**src/rtl/multi_desel.sv**
```systemverilog
// -----------------------------------------------------------------------------
// multi_desel
//
// Receive-side checker for the x1/x3/x7/x8 serial product stream of the
// shift-multiply selector. A group is four consecutive words: x1, x3, x7, x8.
// The x1 word is marked by in_grant. The checker recovers the 8-bit operand
// from the x1 word. It then compares the next three words against locally
// computed shift/add products. For every completed group it reports the
// operand and a pass/fail flag.
//
// Stream handshake: the input stream has no backpressure. Every rising edge
// consumes exactly one word, and in_grant is only a framing mark. d_valid and
// sync_err are one-cycle strobes with no ready. A consumer must take d_out and
// d_err in the cycle where d_valid is high.
//
// Ports
//   clk        in   1          system clock, rising-edge state updates
//   rst        in   1          asynchronous active-low reset
//   in_grant   in   1          high on the cycle carrying the x1 word
//   in_data    in   11         product word (x1, x3, x7, x8 in sequence)
//   d_out      out  8          recovered operand, held until next completion
//   d_valid    out  1          one-cycle pulse when a group completes
//   d_err      out  1          group mismatch flag, qualified by d_valid
//   sync_err   out  1          one-cycle pulse on a framing error
//   err_cnt    out  ERR_CNT_W  saturating count of bad groups + framing errors
//   dbg_state  out  2          current FSM state (IDLE=0, P1=1, P2=2, P3=3)
// -----------------------------------------------------------------------------
module multi_desel #(
  parameter int ERR_CNT_W = 8
) (
  input  logic                 clk,
  input  logic                 rst,
  input  logic                 in_grant,
  input  logic [10:0]          in_data,
  output logic [7:0]           d_out,
  output logic                 d_valid,
  output logic                 d_err,
  output logic                 sync_err,
  output logic [ERR_CNT_W-1:0] err_cnt,
  output logic [1:0]           dbg_state
);

  // IDLE: waiting for an x1 word. P1/P2/P3: expecting the x3/x7/x8 word.
  typedef enum logic [1:0] {
    IDLE = 2'd0,
    P1   = 2'd1,
    P2   = 2'd2,
    P3   = 2'd3
  } state_e;

  localparam logic [ERR_CNT_W-1:0] ERR_CNT_MAX = {ERR_CNT_W{1'b1}};

  state_e               state_q, state_d;
  logic [7:0]           base_q, base_d;
  logic                 mismatch_q, mismatch_d;
  logic [7:0]           d_out_q, d_out_d;
  logic                 d_valid_q, d_valid_d;
  logic                 d_err_q, d_err_d;
  logic                 sync_err_q, sync_err_d;
  logic [ERR_CNT_W-1:0] err_cnt_q, err_cnt_d;

  // Reference products, all at 11 bits. 255*8 = 2040 fits, so none of them
  // wraps. The x7 term is formed as x8 - x1, the same way the sender builds it.
  logic [10:0] prod_x1;
  logic [10:0] prod_x2;
  logic [10:0] prod_x3;
  logic [10:0] prod_x8;
  logic [10:0] prod_x7;

  assign prod_x1 = {3'b000, base_q};
  assign prod_x2 = {2'b00, base_q, 1'b0};
  assign prod_x3 = prod_x2 + prod_x1;
  assign prod_x8 = {base_q, 3'b000};
  assign prod_x7 = prod_x8 - prod_x1;

  // Mismatch verdicts for the word currently on in_data, one per position.
  logic miss_x3;
  logic miss_x7;
  logic miss_x8;

  assign miss_x3 = (in_data != prod_x3);
  assign miss_x7 = (in_data != prod_x7);
  assign miss_x8 = (in_data != prod_x8);

  // Single increment request per edge. A framing error and a group completion
  // cannot occur on the same edge, because completion needs in_grant low.
  logic err_inc;

  // ---------------------------------------------------------------------------
  // Next-state and output logic
  // ---------------------------------------------------------------------------
  always_comb begin
    state_d    = state_q;
    base_d     = base_q;
    mismatch_d = mismatch_q;
    d_out_d    = d_out_q;
    d_valid_d  = 1'b0;
    d_err_d    = 1'b0;
    sync_err_d = 1'b0;
    err_inc    = 1'b0;

    if (in_grant) begin
      // A grant outside IDLE means the previous group was cut short. That
      // group is dropped silently. The error is carried by sync_err and
      // err_cnt, and this word restarts framing as a fresh x1 word.
      if (state_q != IDLE) begin
        sync_err_d = 1'b1;
        err_inc    = 1'b1;
      end
      base_d     = in_data[7:0];
      // An x1 word of an 8-bit operand must have clear upper bits.
      mismatch_d = (in_data[10:8] != 3'b000);
      state_d    = P1;
    end else begin
      unique case (state_q)
        IDLE: begin
          state_d = IDLE;
        end
        P1: begin
          mismatch_d = mismatch_q | miss_x3;
          state_d    = P2;
        end
        P2: begin
          mismatch_d = mismatch_q | miss_x7;
          state_d    = P3;
        end
        P3: begin
          d_out_d    = base_q;
          d_valid_d  = 1'b1;
          d_err_d    = mismatch_q | miss_x8;
          err_inc    = mismatch_q | miss_x8;
          mismatch_d = 1'b0;
          state_d    = IDLE;
        end
        default: begin
          state_d = IDLE;
        end
      endcase
    end

    // Saturating error counter. It holds at all-ones and never wraps.
    err_cnt_d = err_cnt_q;
    if (err_inc && (err_cnt_q != ERR_CNT_MAX)) begin
      err_cnt_d = err_cnt_q + 1'b1;
    end
  end

  // ---------------------------------------------------------------------------
  // State registers
  // ---------------------------------------------------------------------------
  always_ff @(posedge clk or negedge rst) begin
    if (!rst) begin
      state_q    <= IDLE;
      base_q     <= 8'd0;
      mismatch_q <= 1'b0;
      d_out_q    <= 8'd0;
      d_valid_q  <= 1'b0;
      d_err_q    <= 1'b0;
      sync_err_q <= 1'b0;
      err_cnt_q  <= '0;
    end else begin
      state_q    <= state_d;
      base_q     <= base_d;
      mismatch_q <= mismatch_d;
      d_out_q    <= d_out_d;
      d_valid_q  <= d_valid_d;
      d_err_q    <= d_err_d;
      sync_err_q <= sync_err_d;
      err_cnt_q  <= err_cnt_d;
    end
  end

  assign d_out     = d_out_q;
  assign d_valid   = d_valid_q;
  assign d_err     = d_err_q;
  assign sync_err  = sync_err_q;
  assign err_cnt   = err_cnt_q;
  assign dbg_state = state_q;

endmodule

```
**config.mk**
```make
export PLATFORM = ihp-sg13g2
export DESIGN_NAME = multi_desel
export DESIGN_NICKNAME = d
export VERILOG_FILES = /design/src/rtl/multi_desel.sv
export SDC_FILE = /design/constraint.sdc
export NUM_CORES = 1
export LEC_CHECK = 0
export BUFFER_PORTS_ARGS = -buffer_cell sg13g2_buf_2
export CAP_MARGIN = 15
export CORE_MARGIN = 20
export CORE_UTILIZATION = 60
export DETAILED_ROUTE_END_ITERATION = 8
export MAX_ROUTING_LAYER = Metal4
export PLACE_DENSITY = 0.88
export SLEW_MARGIN = 20
export SYNTH_ARGS = -nofsm -noshare
export SYNTH_HDL_FRONTEND = slang
export SYNTH_SLANG_ARGS = --single-unit
```
**constraint.sdc**
```tcl
create_clock -name clk -period 3.8 [get_ports clk]
set_input_delay 0.19 -clock clk [delete_from_list [all_inputs] [get_ports clk]]
set_output_delay 0.19 -clock clk [all_outputs]
set_load 0.01 [all_outputs]
```
**ihp-sg13g2_excerpts/config.mk**
```make
# Excerpt of ihp-sg13g2/config.mk
# A value set with ?= is a default, which the design's own settings replace.
export DONT_USE_CELLS += \
sg13g2_lgcp_1 \
sg13g2_sighold \
sg13g2_slgcp_1 \
sg13g2_dfrbp_2
export IO_PLACER_V ?= Metal2
export IO_PLACER_H ?= Metal3
export CORE_MARGIN ?= 17.5
export PLACE_DENSITY ?= 0.65
export MIN_ROUTING_LAYER    ?= Metal2
export MAX_ROUTING_LAYER    ?= Metal5
```
**ihp-sg13g2_excerpts/tech.lef**
```lef
# Excerpt of ihp-sg13g2/lef/sg13g2_tech.lef
LAYER Metal1
  TYPE ROUTING ;
  DIRECTION HORIZONTAL ;
  PITCH 0.42 ;
  WIDTH 0.16 ;
END Metal1
LAYER Metal2
  TYPE ROUTING ;
  DIRECTION VERTICAL ;
  PITCH 0.48 ;
  WIDTH 0.20 ;
END Metal2
LAYER Metal3
  TYPE ROUTING ;
  DIRECTION HORIZONTAL ;
  PITCH 0.42 ;
  WIDTH 0.20 ;
END Metal3
LAYER Metal4
  TYPE ROUTING ;
  DIRECTION VERTICAL ;
  PITCH 0.48 ;
  WIDTH 0.20 ;
END Metal4
LAYER Metal5
  TYPE ROUTING ;
  DIRECTION HORIZONTAL ;
  PITCH 0.42 ;
  WIDTH 0.20 ;
END Metal5
# Excerpt of ihp-sg13g2/lef/sg13g2_stdcell.lef
SITE CoreSite
  CLASS CORE ;
  SIZE 0.48 BY 3.78 ;
END CoreSite
```
**ihp-sg13g2_excerpts/setRC.tcl**
```tcl
# Excerpt of ihp-sg13g2/setRC.tcl
# Resistance in kohm and capacitance in pF, per um of wire. Final timing uses extracted values instead.
set_layer_rc -layer Metal2 -resistance 2.53519E-03 -capacitance 1.69121E-04
set_layer_rc -layer Metal3 -resistance 1.54329E-03 -capacitance 1.82832E-04
set_layer_rc -layer Metal4 -resistance 6.31424E-04 -capacitance 1.66454E-04
set_layer_rc -layer Metal5 -resistance 6.84051E-04 -capacitance 8.57431E-05
set_wire_rc -signal -resistance 2.07259E-03 -capacitance 1.73072E-04
set_wire_rc -clock -resistance 2.48603E-03 -capacitance 1.44812E-04
```
**ihp-sg13g2_excerpts/cells.lib**
```liberty
/* An excerpt, not the whole library; the values are those that the flow read. Cells: for some kinds
   of gate, the type with the most total area after synthesis. It also covers part of the worst
   setup path after layout. Delay tables are given for some arcs of that path, cut to the rows and
   columns near its slews and loads. Of an arc's conditions, only those that set its delay on the
   path are kept. Further tables are examples, with their first few index points only. Other cells,
   attributes and tables are omitted. */
/* ihp-sg13g2/lib/sg13g2_stdcell_typ_1p20V_25C.lib */
library (sg13g2_stdcell_typ_1p20V_25C) {
  delay_model : table_lookup;
  capacitive_load_unit (1,pf);
  leakage_power_unit : "1pW";
  time_unit : "1ns";
  voltage_unit : "1V";
  nom_temperature : 25;
  nom_voltage : 1.2;
  operating_conditions (sg13g2_stdcell_typ_1p20V_25C) {
    process : 1;
    temperature : 25;
    voltage : 1.2;
  }
  power_lut_template (POWER_7x7ds1) {
    variable_1 : input_transition_time;
    variable_2 : total_output_net_capacitance;
  }
  lu_table_template (TIMING_DELAY_7x7ds1) {
    variable_1 : input_net_transition;
    variable_2 : total_output_net_capacitance;
  }
  power_lut_template (passive_POWER_7x1ds1) {
    variable_1 : input_transition_time;
  }
  cell (sg13g2_a21oi_1) {
    area : 9.072;
    pin (Y) {
      direction : "output";
      function : "!((A1*A2)+B1)";
      timing () {
        related_pin : "A2";
        timing_sense : negative_unate;
        timing_type : combinational;
        cell_rise (TIMING_DELAY_7x7ds1) {
          index_1 ("0.0186, 0.0966, 0.174");
          index_2 ("0.001, 0.0234, 0.039");
          values ( \
            "0.0549455, 0.186451, 0.276798", \
            "0.0831245, 0.219637, 0.310125", \
            "0.100136, 0.247476, 0.338835" \
          );
        }
      }
    }
    pin (A1) {
      direction : "input";
      capacitance : 0.00301392;
    }
    pin (A2) {
      direction : "input";
      capacitance : 0.00304949;
    }
    pin (B1) {
      direction : "input";
      capacitance : 0.00287829;
    }
  }
  cell (sg13g2_buf_1) {
    area : 7.2576;
    pin (X) {
      direction : "output";
      function : "A";
      timing () {
        related_pin : "A";
        timing_sense : positive_unate;
        timing_type : combinational;
        cell_rise (TIMING_DELAY_7x7ds1) {
          index_1 ("0.0966, 0.174");
          index_2 ("0.0234, 0.039, 0.0648");
          values ( \
            "0.149228, 0.192875, 0.26469", \
            "0.170779, 0.214343, 0.286279" \
          );
        }
      }
    }
    pin (A) {
      direction : "input";
      capacitance : 0.00226339;
    }
  }
  cell (sg13g2_dfrbpq_1) {
    area : 48.9888;
    cell_leakage_power : 510.516;
    pin (Q) {
      direction : "output";
      function : "IQ";
    }
    pin (CLK) {
      direction : "input";
      capacitance : 0.00276968;
      internal_power () {
        rise_power (passive_POWER_7x1ds1) {
          index_1 ("0.0186, 0.0966, 0.174");
          values ( \
            "0.0110468, 0.0106605, 0.0106869" \
          );
        }
      }
    }
    pin (D) {
      direction : "input";
      capacitance : 0.00141962;
    }
    pin (RESET_B) {
      direction : "input";
      capacitance : 0.00508666;
    }
    ff (IQ,IQN) {
      clear : "RESET_B'";
      clocked_on : "CLK";
      next_state : "D";
    }
  }
  cell (sg13g2_mux2_1) {
    area : 18.144;
    cell_leakage_power : 246.339;
    pin (X) {
      direction : "output";
      function : "(!S*A0)+(S*A1)";
      timing () {
        related_pin : "S";
        timing_sense : negative_unate;
        timing_type : combinational;
        when : "(A0 * !A1)";
        cell_fall (TIMING_DELAY_7x7ds1) {
          index_1 ("0.0186, 0.0966");
          index_2 ("0.001, 0.0234, 0.039");
          values ( \
            "0.138607, 0.204684, 0.240811", \
            "0.171992, 0.237997, 0.274246" \
          );
        }
      }
    }
    pin (A0) {
      direction : "input";
      capacitance : 0.00278055;
    }
    pin (A1) {
      direction : "input";
      capacitance : 0.00288461;
    }
    pin (S) {
      direction : "input";
      capacitance : 0.00505031;
    }
  }
  cell (sg13g2_nor2b_1) {
    area : 9.072;
    pin (Y) {
      direction : "output";
      function : "!(A+!B_N)";
      timing () {
        related_pin : "B_N";
        timing_sense : positive_unate;
        timing_type : combinational;
        cell_rise (TIMING_DELAY_7x7ds1) {
          index_1 ("0.0966, 0.174");
          index_2 ("0.001, 0.0234, 0.039");
          values ( \
            "0.105429, 0.236985, 0.327056", \
            "0.126989, 0.258726, 0.348764" \
          );
        }
      }
    }
    pin (A) {
      direction : "input";
      capacitance : 0.00292348;
    }
    pin (B_N) {
      direction : "input";
      capacitance : 0.00226593;
    }
  }
  cell (sg13g2_o21ai_1) {
    area : 9.072;
    pin (Y) {
      direction : "output";
      function : "!((A1+A2)*B1)";
      timing () {
        related_pin : "A1";
        timing_sense : negative_unate;
        timing_type : combinational;
        cell_fall (TIMING_DELAY_7x7ds1) {
          index_1 ("0.0186, 0.0966");
          index_2 ("0.001, 0.0234, 0.039");
          values ( \
            "0.0463427, 0.141384, 0.206096", \
            "0.0732122, 0.176555, 0.241735" \
          );
        }
      }
    }
    pin (A1) {
      direction : "input";
      capacitance : 0.00337155;
    }
    pin (A2) {
      direction : "input";
      capacitance : 0.0033406;
    }
    pin (B1) {
      direction : "input";
      capacitance : 0.00320963;
    }
  }
  cell (sg13g2_xnor2_1) {
    area : 14.5152;
    cell_leakage_power : 194.767;
    pin (Y) {
      direction : "output";
      function : "!(A^B)";
      internal_power () {
        related_pin : "B";
        rise_power (POWER_7x7ds1) {
          index_1 ("0.0186, 0.0966");
          index_2 ("0.001, 0.0234");
          values ( \
            "0.00795466, 0.0079216", \
            "0.00761747, 0.00777512" \
          );
        }
      }
    }
    pin (A) {
      direction : "input";
      capacitance : 0.00562179;
    }
    pin (B) {
      direction : "input";
      capacitance : 0.00508831;
    }
  }
}
```
**Word-level counts from Yosys, hierarchy flattened**

Index checks and enable logic that the tools add are counted.

- Register bits after elaboration: 30
- Bits of input ports: 14

- Reduce and logical (&&, ||, !) cells: 7
- Bitwise logic cells: 4
- Eq/ne operators: 7
- Add/sub/neg operators: 3
- Multiplexer cells: 11

Operators by type and width:

| cell | count |
|---|---|
| $ne A11 B11 Y1 | 2 |
| $ne A11 B10 Y1 | 1 |
| $sub A11 B8 Y11 | 1 |
| $add A9 B8 Y10 | 1 |
| $add A8 B1 Y8 const B | 1 |
| $mux W1 | 8 |
| $ne A8 B8 Y1 const B | 1 |
| $pmux W2 S3 | 1 |
| $eq A2 B2 Y1 const B | 2 |
| $reduce_bool A4 Y1 | 1 |
| $or A1 B1 Y1 | 3 |
| $pmux W1 S3 | 1 |
| $reduce_bool A3 Y1 | 1 |
| $eq A2 B1 Y1 const B | 1 |
| $logic_not A2 Y1 | 1 |
| $mux W2 | 1 |
| $reduce_and A2 Y1 | 1 |
| $reduce_bool A2 Y1 | 1 |
| $reduce_or A2 Y1 | 1 |
| $logic_and A1 B1 Y1 | 1 |
| $not A1 Y1 | 1 |

**Logic depth before layout (Yosys ltp)**

- Word-level depth: 5
- Depth in mapped cells: 10

**Least setup slack after synthesis**

OpenSTA, ideal clock, no wires.

- Path kind: reg2reg
- Start: register base_q[3]
- End: register mismatch_q
- Required time: 3670 ps
- Stages on the path, launching flop included: 10
- Path slack: 2469 ps
- Arrival time: 1201 ps
- Clock period less this slack: 1331 ps
- Cell sequence: dfrbpq_1 > buf_8 > nand2b_2 > a221oi_1 > a221oi_1 > a21o_1 > a21oi_1 > mux2_1 > nor2_1 > a22oi_1

- Word-level cells in the longest chain between the ends: 5
- Elaborated cells between the ends (all ways): 8

RTL lines:

| element | line | RTL |
|---|---|---|
| start, declared | 54 | `logic [7:0] base_q, base_d;` |
| start signal, assigned | 163 | `base_q <= base_d;` |
| $sub A11 B8 Y11 / $add A9 B8 Y10 (equally long branches) | 74, 72 |  |
| $ne A11 B11 Y1 / $ne A11 B10 Y1 (equally long branches) | 82, 81 |  |
| $or A1 B1 Y1, on equally long branches | 124, 120 |  |
| $pmux W1 S3 (*) | 115 | `unique case (state_q)` |
| $mux W1 (*) | 102 | `if (in_grant) begin` |
| end signal, assigned | 164 | `mismatch_q <= mismatch_d;` |
| end, declared | 55 | `logic mismatch_q, mismatch_d;` |

Every way passes the cells marked *; elsewhere a longest branch is shown, timed or not.
A chain may end at the register's enable or synchronous reset.

**Worst setup path after layout**

- Start: register base_q[2]
- End: register mismatch_q

The elaborated chain is that of the path after synthesis.

**Use of the excerpt's cells after synthesis**

Cells by type:

| cell type | count | total area (µm²) |
|---|---|---|
| dfrbpq_1 | 30 | 1469.7 |
| xnor2_1 | 21 | 304.8 |
| mux2_1 | 14 | 254.0 |
| o21ai_1 | 22 | 199.6 |
| a21oi_1 | 17 | 154.2 |
| buf_1 | 9 | 65.3 |
| nor2b_1 | 7 | 63.5 |
| types not in the excerpt (24) | 128 | 1242.7 |
| total | 248 | 3753.8 |

**Cell delays on the worst setup path of the routed design**

Extracted parasitics: loads include the wires, and delays are computed at the effective capacitance, not at the whole load.

- Path kind: reg2reg
- Launch clock arrival: 0.2102 ns

Arc by arc:

| cell type | arc | edges | wire delay to the input (ns) | slew at the input (ns) | load capacitance (pF) | cell delay (ns) | output arrival (ns) |
|---|---|---|---|---|---|---|---|
| dfrbpq_1 | CLK->Q | rise->rise | 0.0000 | 0.0351 | 0.0278 | 0.2416 | 0.4518 |
| buf_1 | A->X | rise->rise | 0.0002 | 0.1182 | 0.0328 | 0.1814 | 0.6333 |
| buf_1 | A->X | rise->rise | 0.0006 | 0.1398 | 0.0293 | 0.1776 | 0.8115 |
| nor2b_1 | B_N->Y | rise->rise | 0.0003 | 0.1256 | 0.0210 | 0.2309 | 1.0426 |
| o21ai_1 | A2->Y | rise->fall | 0.0001 | 0.1973 | 0.0043 | 0.0961 | 1.1388 |
| a21oi_1 | A2->Y | fall->rise | 0.0000 | 0.0560 | 0.0051 | 0.0928 | 1.2317 |
| o21ai_1 | A1->Y | rise->fall | 0.0000 | 0.0804 | 0.0040 | 0.0812 | 1.3129 |
| a21oi_1 | B1->Y | fall->rise | 0.0000 | 0.0486 | 0.0065 | 0.0883 | 1.4012 |
| mux2_1 | S->X | rise->fall | 0.0001 | 0.0816 | 0.0062 | 0.1809 | 1.5822 |
| nor4_1 | A->Y | fall->rise | 0.0001 | 0.0454 | 0.0041 | 0.1611 | 1.7434 |
| a22oi_1 | A1->Y | rise->fall | 0.0000 | 0.1331 | 0.0021 | 0.0912 | 1.8346 |

- Arrival time: 1.8347 ns
- Required time: 3.8905 ns
- Path slack: 2.0558 ns

==> results.md <==
- Post-Syn Area: 3750 um2
- Worst ir drop on vdd: 2.37 mV
- 1st-pass router iterations: 4
- Clock slew at reported path FFs: 0.04 ns
- Mapped Nets: ~260
- PD cells: approximately 230 nW/um2
- Critical path capture point type: register
- Top cells by area, synth: dfrbpq_1 39%, xnor2_1 8.1%, mux2_1 6.8%
- Clock power frac: 0.167
- Tap cells: 0
- Kind of critical path: register to register
- CP Launch Type: register
- Final cell count without fillers: 300
- Metal4 Use GR: 0.00205
- Layout filler cell count: 286
- IO buf count: 34
- RSZ-0062 raised after global routing: false
- Worst-Skew Late Latency: about 0.21 ns
- Root Buffer: buf_4
- Syn avg cell area: about 15 um2
- Cells after Synth: around 250
- Final setup margin: between 2 and 2.5 ns
- Setup TNS: 0 ns
- Seq pwr share: 0.590
- Part of the power in combinational logic: 0.243
- GRT busiest layer: Metal2
- Metal2 Usage GRT: 0.212
- Unique cell type count in the Yosys netlist: 31
- Dpl ws: 2.11 ns
- Period utilization: 0.459
- Final WL: 7740 um
- CTS tree: built
- H-Tree Depth: 3
- Post-Layout Inst Area: about 4200 um2
- Final Hold Fails: 0
- Detail Route Antenna Nets: 0
- Total gr overflow: 0
- Reg2Reg Depth: 10
- Final nets: around 310
- First-pass GRT wire length: approximately 13000 um
- Post-route DRC violation count: 0
- Worst R2R End: mismatch_q$_DFFE_PN0P_
- CTS Buf Count: 9
- Power Internal: ~0.7 mW
- Vias in the first global route: approximately 2000
- Max-fanout violation count: 0
- Yosys warns: 1
- Critical path, cell by cell: buf_1 > buf_1 > nor2b_1 > o21ai_1 > a21oi_1 > o21ai_1 > a21oi_1 > mux2_1 > nor4_1 > a22oi_1
- Setup violations, final: 0
- Max-cap violations: 0
- Slowest cell on the critical path: dfrbpq_1
- Die X: between 100 and 150 um
- Relative slew slack: 0.883
- Sequential-to-total area share from yosys stat: 0.392
- Vias/cell: about 6.5
- Placed Cells incl. Taps: approximately 290
- Final hold slack: roughly 0.17 ns
- Main synth FF type: dfrbpq_1
- Max Transition Viols Final: 0
- Drt wl/cell: between 20 and 30 um
- Top cell type by total area after synthesis: dfrbpq_1
- Standard-cell row count: 20
- Period minus WS final: 1.74 ns
- Via count: about 1900
- Hold-fix buffer count after cts: 0
- Critical Path RT: ~3.9 ns
- Largest net degree at the start of global routing: 9
- CTS resizes: 0
- CTS Sinks: 30
- Post-synthesis register bit count: 30
- Sw frac: 0.246
- Placed Area: just over 4000 um2
- Slowest stage delay, CP: ~0.24 ns
- Net Switching: 0.235 mW
- Area growth, synth to finish: 12.5%
- Max Root-Sink Buffers: 2
- Worst Clk Skew: 0.00387 ns
- Fmax: ~570 MHz
- Initial DRC count: ~200
- Hold WC Path Type: primary input to asynchronous set/reset pin
- Core box area: just under 6000 um2
- Share of the synthesized area in the top cell type: 0.392
- Die area: between 10000 and 15000 um2
- RD Place Congestion: about 0.62
- Setup Buffers After CTS: 0
- Leakage: approximately 130 nW
- Critical Path AT: between 1.5 and 2 ns
- Ant. Diodes: 0
- Die Y: between 100 and 150 um
- DP HPWL: ~6100 um
- Share of cells above drive strength 1: 0.153
- Total track usage: 0.110
- Initial antenna violation count: 0
- Critical Path Fanout Max: 8
- Initial Util: 0.631
- Reg-to-reg slack, setup: ~2 ns
- Metal3 Resource Use GR: 0.116
- I/O Pins: 35
- Run status: complete, no violations
- Worst-margin pin slew: 0.292 ns
- Critical R2R Launch: base_q[2]$_DFFE_PN0P_
[registers in the layout (all words and copies together) (netlist names)]
name	flops
d_valid	1
err_cnt	8
base_q	8
dbg_state	2
mismatch_q	1
d_out	8
sync_err	1
d_err	1
[critical path, delay by kind of cell (launching register included)]
family | cells | cell delay, ns
AOI/OAI and AO/OA | 5 | 0.45
buffers and inverters | 2 | 0.36
DFF | 1 | 0.24
muxes | 1 | 0.18
and+or+nand+nor | 2 | 0.39
[cells in the mapped netlist (all sizes together) (3+ instances only)]
library cell,count
inv,8
mux2,14
nand3,13
nor2b,7
nand2,20
a22oi,5
and2,3
and4,3
nand4,3
nor2,19
o21ai,22
nor4,6
xor2,7
nand2b,8
a221oi,5
buf,18
dfrbpq,30
nor3,6
a21oi,17
a21o,6
xnor2,21
[worst max-delay path by stage]
| stage | slack [ns] | startpoint | endpoint | depth (start not counted) |
|---|---|---|---|---|
| detailed placement | 2.11 | base_q[2]$_DFFE_PN0P_ | mismatch_q$_DFFE_PN0P_ | 10 |
| global route | 1.95 | base_q[2]$_DFFE_PN0P_ | mismatch_q$_DFFE_PN0P_ | 10 |
| floorplan | 2.47 | base_q[3]$_DFFE_PN0P_ | mismatch_q$_DFFE_PN0P_ | 9 |
| global placement | 2.15 | base_q[2]$_DFFE_PN0P_ | mismatch_q$_DFFE_PN0P_ | 10 |
| CTS | 2.10 | base_q[2]$_DFFE_PN0P_ | mismatch_q$_DFFE_PN0P_ | 10 |
| finish | 2.06 | base_q[2]$_DFFE_PN0P_ | mismatch_q$_DFFE_PN0P_ | 10 |
[metrics by stage]
stage               total power [mW]   util
floorplan                      0.702      -
global placement               0.788  0.686
detailed placement             0.799  0.686
CTS                            0.961  0.710
global route                   0.999  0.710
finish                         0.956  0.710
[routing by layer]
metal / part of all wire / wire (um) / vias to the layer above
Metal5: 0 / 0 / -
Metal4: 0.048 / 375 / 0
Metal3: 0.43 / 3320 / 77
Metal2: 0.52 / 4040 / 877
Metal1: - / - / 986
[area by class of cell]
type / instances / area [um2] / share of cell area
Inverter: 8 / 45.4 / 0.0107
Clock buffer: 9 / 131 / 0.0309
Timing Repair Buffer: 59 / 490 / 0.116
Sequential cell: 30 / 1470 / 0.348
Clock inverter: 2 / 10.9 / 0.00258
Multi-Input combinational cell: 192 / 2080 / 0.492
[cells in the final DEF, fill, tap and decap left out, drive strengths merged, types with 2 or more instances in the layout]
master / synthesis / final
a21o: 6 / 6
a21oi: 17 / 17
a221oi: 5 / 5
a22oi: 5 / 5
and2: 3 / 3
and4: 3 / 3
buf: 18 / 68
dfrbpq: 30 / 30
inv: 8 / 10
mux2: 14 / 14
nand2: 20 / 20
nand2b: 8 / 8
nand3: 13 / 13
nand4: 3 / 3
nor2: 19 / 19
nor2b: 7 / 7
nor3: 6 / 6
nor4: 6 / 6
o21ai: 22 / 22
or2: 2 / 2
or3: 2 / 2
xnor2: 21 / 21
xor2: 7 / 7
[power groups by stage]
stage	clock network, mW	registers [mW]	logic [mW]
final	0.159	0.565	0.232
after global routing	0.173	0.570	0.256
after CTS	0.163	0.565	0.234
after detailed placement	0	0.567	0.232
after global placement	0	0.563	0.224
after floorplan	0	0.566	0.136
[kinds of logic (layout without fill, tap and decap cells)]
kind of cell | Yosys count | after routing | synth area share
flops | 30 | 30 | 0.392
xor+xnor | 28 | 28 | 0.108
mux | 14 | 14 | 0.0677
buf+inv | 26 | 78 | 0.0551
compound gates | 55 | 55 | 0.148
simple gates | 95 | 95 | 0.229
Power figures use the tool's default switching activity.
